`src/rtl/hazard_ctrl.sv`:
```
// Pipeline stall/flush sequencer: load-use, EX redirects, multi-cycle mul/div, imem wait.
// Optional perf counters (StallCycles, FlushCount) built only when HAZARD_PERF_EN is defined.
module hazard_ctrl #(
  parameter int MD_LATENCY = 4,
  parameter int CNT_W      = 32
) (
  input  logic             clk,
  input  logic             reset,
  input  logic [4:0]       Rs1D,
  input  logic [4:0]       Rs2D,
  input  logic [4:0]       RdE,
  input  logic             LoadE,
  input  logic             PCSrcE,
  input  logic             MdStartE,
  input  logic             ImemReadyF,
  output logic             StallF,
  output logic             StallD,
  output logic             StallE,
  output logic             FlushD,
  output logic             FlushE,
  output logic             FlushM,
  output logic             MdBusy,
  output logic [CNT_W-1:0] StallCycles,
  output logic [CNT_W-1:0] FlushCount
);

  localparam int CW = $clog2(MD_LATENCY);
  // The start cycle itself is one EX cycle, and the busy state exits one edge after reaching 0.
  localparam logic [CW-1:0] MD_LOAD = CW'(MD_LATENCY - 2);

  typedef enum logic {RUN, MD_BUSY} state_t;

  state_t        state_q, state_d;
  logic [CW-1:0] cnt_q, cnt_d;
  logic          lw_stall;

  assign lw_stall = LoadE && (RdE != 5'd0) && ((RdE == Rs1D) || (RdE == Rs2D));

  always_comb begin
    state_d = state_q;
    cnt_d   = cnt_q;
    StallF  = 1'b0;
    StallD  = 1'b0;
    StallE  = 1'b0;
    FlushD  = 1'b0;
    FlushE  = 1'b0;
    FlushM  = 1'b0;
    MdBusy  = 1'b0;
    case (state_q)
      RUN: begin
        if (PCSrcE) begin
          FlushD = 1'b1;
          FlushE = 1'b1;
        end else if (MdStartE) begin
          state_d = MD_BUSY;
          cnt_d   = MD_LOAD;
        end else if (lw_stall || !ImemReadyF) begin
          StallF = 1'b1;
          StallD = 1'b1;
          FlushE = 1'b1;
        end
      end
      MD_BUSY: begin
        // EX holds the mul/div, so redirect/load/start inputs are don't-care here.
        StallF = 1'b1;
        StallD = 1'b1;
        StallE = 1'b1;
        FlushM = 1'b1;
        MdBusy = 1'b1;
        if (cnt_q == '0) state_d = RUN;
        else             cnt_d   = cnt_q - 1'b1;
      end
      default: state_d = RUN;
    endcase
  end

  always_ff @(posedge clk or posedge reset) begin
    if (reset) begin
      state_q <= RUN;
      cnt_q   <= '0;
    end else begin
      state_q <= state_d;
      cnt_q   <= cnt_d;
    end
  end

`ifdef HAZARD_PERF_EN
  logic [CNT_W-1:0] stall_cnt_q, stall_cnt_d;
  logic [CNT_W-1:0] flush_cnt_q, flush_cnt_d;

  always_comb begin
    stall_cnt_d = stall_cnt_q + (StallF ? CNT_W'(1) : CNT_W'(0));
    flush_cnt_d = flush_cnt_q + ((PCSrcE && state_q == RUN) ? CNT_W'(1) : CNT_W'(0));
  end

  always_ff @(posedge clk or posedge reset) begin
    if (reset) begin
      stall_cnt_q <= '0;
      flush_cnt_q <= '0;
    end else begin
      stall_cnt_q <= stall_cnt_d;
      flush_cnt_q <= flush_cnt_d;
    end
  end

  assign StallCycles = stall_cnt_q;
  assign FlushCount  = flush_cnt_q;
`else
  assign StallCycles = '0;
  assign FlushCount  = '0;
`endif

endmodule

```
`config.mk`:
```
export PLATFORM = ihp-sg13g2
export DESIGN_NAME = hazard_ctrl
export DESIGN_NICKNAME = d
export VERILOG_FILES = /design/src/rtl/hazard_ctrl.sv
export SDC_FILE = /design/constraint.sdc
export NUM_CORES = 1
export LEC_CHECK = 0
export ABC_AREA = 1
export CAP_MARGIN = 20
export CORE_AREA = 20 20 83 86
export DETAILED_ROUTE_END_ITERATION = 8
export DIE_AREA = 0 0 103 106
export DONT_BUFFER_PORTS = 1
export PLACE_DENSITY = 0.49
export SLEW_MARGIN = 25
export SYNTH_ARGS = -nofsm -noshare
export SYNTH_HDL_FRONTEND = slang
export SYNTH_SLANG_ARGS = --single-unit
```
`constraint.sdc`:
```
create_clock -name clk -period 1 [get_ports clk]
set_input_delay 0 -clock clk [delete_from_list [all_inputs] [get_ports clk]]
set_output_delay 0 -clock clk [all_outputs]
set_load 0.02 [all_outputs]
```
=== Word-level counts from Yosys, hierarchy flattened ===
Index checks and enable logic that the tools add are counted.
W data, S select, Z words.

* Input bits: 21
* Word-level logic and storage cells: 34
* Flip-flop bits (word level): 3

* Mux-type cells: 17
* Eq/ne operators: 5
* Add/sub/neg operators: 1
* Reductions and logical operators: 8
* Bitwise operators: 1

{| class="wikitable"
|+ Operators with widths
! cell !! number
|-
| $mux W1 || 11
|-
| $eq A5 B5 Y1 || 2
|-
| $mux W2 || 3
|-
| $ne A2 B2 Y1 const B || 3
|-
| $reduce_bool A5 Y1 || 1
|-
| $pmux W1 S2 || 2
|-
| $pmux W2 S2 || 1
|-
| $reduce_and A3 Y1 || 1
|-
| $logic_and A1 B1 Y1 || 2
|-
| $logic_not A2 Y1 || 1
|-
| $logic_or A1 B1 Y1 || 2
|-
| $sub A2 B1 Y2 const B || 1
|-
| $logic_not A1 Y1 || 1
|-
| $not A1 Y1 || 1
|}

=== Logic depth before layout (Yosys ltp) ===
Gate-level depths: netlist (run 1).

* Word-level depth: 8
* Gate-level depth with buffers: 10

=== Worst setup path before layout (run 1) ===
Ideal clock, no wire load.

* Kind: flip-flop to flip-flop
* Start: register state_q
* End: register cnt_q[0]
* Required time: 0.878 ns
* Cell stages (with the launch flop): 5
* Data arrival time: 0.631 ns
* Period minus slack after synthesis: 0.752 ns
* Setup slack: 0.248 ns
* Path through: dfrbpq_1 > inv_1 > nand3_1 > nand2_1 > mux2_1

* Word-level cells in the longest chain between the ends: 3
* Elaborated cells on any way between the ends: 6
* Classes of those cells: 3 x eq/ne; 1 x mux; 1 x bitwise; 1 x reduce/logical

{| class="wikitable"
|+ RTL lines
! element !! RTL line !! RTL
|-
| start: declaration || 33 || <nowiki>state_t state_q, state_d;</nowiki>
|-
| start signal: assignment || 82 || <nowiki>state_q <= state_d;</nowiki>
|-
| $not A1 Y1 || - ||
|-
| $ne A2 B2 Y1 (no line) || - ||
|-
| $reduce_and A3 Y1 (no line) || - ||
|-
| end signal: assignment || 83 || <nowiki>cnt_q <= cnt_d;</nowiki>
|-
| end: declaration || 34 || <nowiki>logic [CW-1:0] cnt_q, cnt_d;</nowiki>
|}

Parallel ways exist; a longest one is shown, timed or not.
A chain may end at the register's enable or synchronous reset.

=== Final worst setup path (run 1) ===
Same ends and word-level chain as after synthesis.

==> flow_metrics.env, run 1 <==
export IMPL_fmaxAchievable_mhz=1360
export IMPL_fin_crit_ps=736
export IMPL_finalMaxSlewViolations=0
export IMPL_worstPathRequired_ps=1020
export IMPL_r2r_cells=4
export IMPL_h_tree_depth=1
export IMPL_synthMuxAreaShare=0.0174
export IMPL_grt_pass1_vias=429
export IMPL_design_core_area_sq_um=3770
export IMPL_fillCellCount=280
export IMPL_slew_headroom=0.892
export IMPL_dp_cells=111
export IMPL_cap_violations=0
export IMPL_area_delta_synth_final_pct=1.74
export IMPL_die_area_sq_um=10900
export IMPL_die_x_microns=103
export IMPL_avgSynthCellArea_sq_um=9.22
export IMPL_synth_xor_area_frac=0.139
export IMPL_start_kind="flop"
export IMPL_fin_skew_ps=5.72
export IMPL_final_instance_count_excl_fill=115
export IMPL_synthesis_instances=113
export IMPL_hold_path_class="input port to flop"
export IMPL_cts_hold_buf=0
export IMPL_first_pass_iters=2
export IMPL_p_seq_frac=0.381
export IMPL_die_h_microns=106
export IMPL_cts_path_max_buffers=2
export IMPL_synth_area_sq_um=1040
export IMPL_start_util=0.276
export IMPL_taps=0
export IMPL_hold_path_depth=2
export IMPL_crit_type="flop to flop"
export IMPL_drive_above_1_share=0.0522
export IMPL_tritoncts="done"
export IMPL_cts_root_buf="buf_2"
export IMPL_place_congestion=0.556
export IMPL_drtAntennaViolNets=0
export IMPL_p_per_area_nw_per_um2=642
export IMPL_intPower_w=0.000364
export IMPL_wl_mm=2.88
export IMPL_crit_path_end_kind="flop"
export IMPL_tightest_slew_ps=272
export IMPL_power_switching_w=0.000316
export IMPL_finalSetupViolations=0
export IMPL_io_buffers=0
export IMPL_p_comb_frac=0.470
export IMPL_ys_ff_latch=3
export IMPL_rsz0062_at_grt="no"
export IMPL_drv_fanout=0
export IMPL_worstPathArrival_ps=760
export IMPL_clkTransAtPathRegs_ps=30
export IMPL_outcome="complete, no violations"
export IMPL_num_vias=366
export IMPL_drc_errors=0
export IMPL_postCtsSetupRepairBufs=0
export IMPL_diodes=0
export IMPL_cts_resized=0
export IMPL_viasPerCell=3.18
export IMPL_switching_share=0.465
export IMPL_ys_warn_count=1
export IMPL_ir_drop_uv=1430
export IMPL_grt_antenna_before_repair=0
export IMPL_tns_ps=0
export IMPL_yosys_area_share_simple=0.160
export IMPL_fin_crit_sh=0.736
export IMPL_fin_hold_ws_ps=9.32
export IMPL_seq_area_frac_synth=0.141
export IMPL_synthDistinctLibCells=15
export IMPL_rows=16
export IMPL_grt_usage=0.0358
export IMPL_nets=137
export IMPL_synth_comb_area_leader="buffers and inverters"
export IMPL_cts_sinks=3
export IMPL_grt_max_degree=5
export IMPL_numCtsBuffers=3
export IMPL_drtIter0Drc=16
export IMPL_wl_per_cell_microns=25.0
export IMPL_hpwl_mm=2.75
export IMPL_hold_violations=0
export IMPL_p_clk_frac=0.149
export IMPL_layout_commonest_cell="tielo"
export IMPL_io_pins=92
export IMPL_grt_overflow=0
export IMPL_most_common_layout_cells="tielo (64), nand2_1 (9), inv_1 (8)"
export IMPL_clk_latency_ps=140
export IMPL_grt_pass1_wl_mm=3.80
export IMPL_crit_fanout=4
export IMPL_leakagePower_nw=167
export IMPL_synth_compound_area_frac=0.0314
## final timing paths
check                           slack [ps]      from       end
worst max-delay path                   260   state_q  cnt_q[0]
worst min-delay path                     9  MdStartE  cnt_q[1]
worst max register to register         260   state_q  cnt_q[0]
worst min register to register         310  cnt_q[1]  cnt_q[1]
max in group asynchronous              920     reset   state_q
min in group asynchronous               60     reset  cnt_q[1]
## power by group through the flow
stage	combinational [W]	clock [W]	sequential [W]
floorplan	0.000324	0	0.000270
CTS	0.000306	0.000106	0.000260
global route	0.000353	0.000117	0.000263
global placement	0.000305	0	0.000260
detailed placement	0.000306	0	0.000262
finish	0.000320	0.000101	0.000259
## layer usage
layer / track usage / wire length, microns
Metal5: 0 / 0
Metal4: 0 / 13
Metal3: 0.0625 / 1450
Metal2: 0.0837 / 1410
## cells in the mapped netlist
cell type / n / area [sq um]
dfrbpq_1: 3 / 147
nand3_1: 3 / 27.2
mux2_1: 1 / 18.1
tielo: 1 / 7.26
xor2_1: 3 / 43.5
nand2_2: 2 / 21.8
nor2_1: 6 / 43.5
nand2_1: 9 / 65.3
a21oi_1: 1 / 9.07
buf_1: 67 / 486
nor3_1: 1 / 9.07
a21oi_2: 1 / 14.5
inv_1: 7 / 38.1
xnor2_1: 7 / 102
o21ai_1: 1 / 9.07
## critical path, stage by stage (launching register included)
cell      delay [ps]
dfrbpq_1         200
inv_1             80
nand3_1          120
nand2_1           80
mux2_1           160
## metrics by stage
step	util	area [sq um]	worst slack, ps	power (W)
3_3_place_gp	0.272	1030	293	0.000565
4_1_cts	0.281	1060	253	0.000672
6_report	0.281	1060	264	0.000680
5_1_grt	0.281	1060	178	0.000733
2_1_floorplan	-	1500	248	0.000594
3_5_place_dp	0.272	1030	252	0.000568
## registers in the layout, indices dropped and copies added, names as in the netlist
signal and flops:
cnt_q 2, state_q 1
## layout make-up
cell class                 count  area, sq um  share of cell area
clock buffer                   3         27.2              0.0257
clock inverter                 1         5.44             0.00514
inverter                       7         38.1              0.0360
multi-input combinational     35          363               0.342
sequential                     3          147               0.139
tie                           64          464               0.438
timing repair buffer           2         14.5              0.0137
## cells by family (layout without fill, tap and decap cells)
family | count (synthesis) | count (layout)
mux | 1 | 1
compound gates | 3 | 3
flops | 3 | 3
xor+xnor | 10 | 10
other cells | 1 | 64
buf+inv | 74 | 13
simple gates | 21 | 21
Power figures use the tool's default switching activity.
==> run 2, diff against run 1 <==
- clock period: 1 -> 0.8 ns (I/O delays scaled with it)
==> run 2 against run 1 <==
Compared with the run above:
- first-iteration DRC count grew 44%
- clock skew shrank 3.2 ps
- critical path depth stayed put
- sequential power is 25% higher
- hold slack better by 16 ps
- power increased by 27%
- via count shrank 1.1%
- register-to-register slack lost 170 ps
- wire length down 0.87%
- critical path type unchanged
- critical endpoint unchanged
==> flow_metrics.env, run 2 (synthesis results as in run 1) <==
export IMPL_drtAntennaViolNets=0
export IMPL_crit_fanout=4
export IMPL_cts_path_max_buffers=2
export IMPL_final_instance_count_excl_fill=117
export IMPL_cts_root_buf="buf_2"
export IMPL_cap_violations=0
export IMPL_tns_ps=0
export IMPL_die_x_microns=103
export IMPL_drtIter0Drc=23
export IMPL_switching_share=0.455
export IMPL_slowest_stage="dfrbpq_1"
export IMPL_clk_latency_ps=140
export IMPL_crit_chain="inv_2 -> nand3_1 -> nand2_1 -> mux2_1"
export IMPL_rsz0062_at_grt="no"
export IMPL_most_common_layout_cells="tielo (64), nand2_1 (9), inv_1 (7), xnor2_1 (7), nor2_1 (6)"
export IMPL_nets=139
export IMPL_wl_metal2_mm=1.40
export IMPL_design_core_area_sq_um=3770
export IMPL_fin_skew_ps=2.49
export IMPL_wl_per_cell_microns=24.4
export IMPL_leakagePower_nw=166
export IMPL_largest_registers="cnt_q: 2 flops, state_q: 1 flops"
export IMPL_start_util=0.276
export IMPL_grt_pass1_vias=440
export IMPL_cp_slowest_stage_delay_ps=200
export IMPL_fin_crit_sh=0.880
export IMPL_ir_drop_uv=2870
export IMPL_rows=16
export IMPL_drc_errors=0
export IMPL_hold_violations=0
export IMPL_p_comb_frac=0.479
export IMPL_finalMaxSlewViolations=0
export IMPL_largest_register_ffs=2
export IMPL_first_pass_iters=2
export IMPL_grt_pass1_wl_mm=3.82
export IMPL_fmaxAchievable_mhz=1420
export IMPL_place_congestion=0.555
export IMPL_io_pins=92
export IMPL_fin_crit_ps=704
export IMPL_pre_cts_slack_ps=67.3
export IMPL_dp_cells=112
export IMPL_p_seq_frac=0.376
export IMPL_diodes=0
export IMPL_grt_usage=0.0355
export IMPL_hold_path_class="input port to flop"
export IMPL_r2r_cells=4
export IMPL_setup_ws_ps=96.1
export IMPL_tritoncts="done"
export IMPL_drv_fanout=0
export IMPL_regMostFlops="cnt_q"
export IMPL_clkTransAtPathRegs_ps=30
export IMPL_num_vias=362
export IMPL_viasPerCell=3.09
export IMPL_outcome="complete, no violations"
export IMPL_slew_headroom=0.892
export IMPL_p_per_area_nw_per_um2=800
export IMPL_area_delta_synth_final_pct=3.48
export IMPL_finalSetupViolations=0
export IMPL_die_area_sq_um=10900
export IMPL_taps=0
export IMPL_hpwl_mm=2.73
export IMPL_intPower_w=0.000470
export IMPL_grt_antenna_before_repair=0
export IMPL_drive_above_1_share=0.0684
export IMPL_wl_mm=2.85
export IMPL_layout_commonest_cell="tielo"
export IMPL_cts_sinks=3
export IMPL_worstPathRequired_ps=820
export IMPL_tightest_slew_ps=271
export IMPL_grt_overflow=0
export IMPL_grt_max_degree=5
export IMPL_cts_hold_buf=0
export IMPL_io_buffers=0
export IMPL_crit_type="flop to flop"
export IMPL_power_switching_w=0.000392
export IMPL_worstPathArrival_ps=720
export IMPL_p_clk_frac=0.145
export IMPL_wl_metal3_mm=1.45
export IMPL_numCtsBuffers=3
export IMPL_power_total_w=0.000862
export IMPL_h_tree_depth=1
export IMPL_hold_path_depth=2
export IMPL_wl_metal4_microns=0
export IMPL_crit_path_end_kind="flop"
export IMPL_fillCellCount=279
export IMPL_start_kind="flop"
export IMPL_die_h_microns=106
[run 2: path summary, 6_finish.rpt]
check | end | startpoint | slack (ps)
max in group asynchronous | cnt_q[0] | reset | 740
worst min register to register | cnt_q[1] | cnt_q[1] | 300
min in group asynchronous | cnt_q[1] | reset | 40
worst min-delay path | state_q | MdStartE | 30
worst max register to register | cnt_q[0] | state_q | 100
worst max-delay path | cnt_q[0] | state_q | 100
[run 2: cell type report]
class | instances | area [sq um] | area share
Clock buffer | 3 | 27.2 | 0.0253
Multi-Input combinational cell | 35 | 363 | 0.337
Tie cell | 64 | 464 | 0.431
Clock inverter | 1 | 5.44 | 0.00505
Sequential cell | 3 | 147 | 0.136
Inverter | 7 | 39.9 | 0.0370
Timing Repair Buffer | 4 | 30.8 | 0.0286
[run 2: through the flow]
step | utilization | hold WS [ps] | cell area, sq um
floorplan | - | 122 | 1500
global placement | 0.275 | 150 | 1040
detailed placement | 0.275 | 152 | 1040
CTS | 0.283 | 5.26 | 1070
global route | 0.286 | 30.4 | 1080
finish | 0.286 | 25.3 | 1080
[run 2: worst max-delay path: cells and delay by family (launching register included)]
family,cells,cell delay [ps]
buf+inv,1,50
flops,1,200
mux,1,160
simple gates,2,180
[run 2: metal layers]
metal,global-route usage,share of wire
Metal5,0,0
Metal4,0,0
Metal3,0.0619,0.51
Metal2,0.0832,0.49
[run 2: power groups by stage]
stage	Sequential (W)	Combinational [W]	Clock, W
after floorplan	0.000337	0.000405	0
after global placement	0.000325	0.000394	0
after detailed placement	0.000326	0.000395	0
after CTS	0.000324	0.000395	0.000130
after global routing	0.000330	0.000458	0.000139
final	0.000324	0.000413	0.000125
[run 2: timing repair]
item                                    in CTS  in global routing
gates resized for setup                      0                  1
setup buffers                                0                  1
endpoints found under the setup margin       0                  1
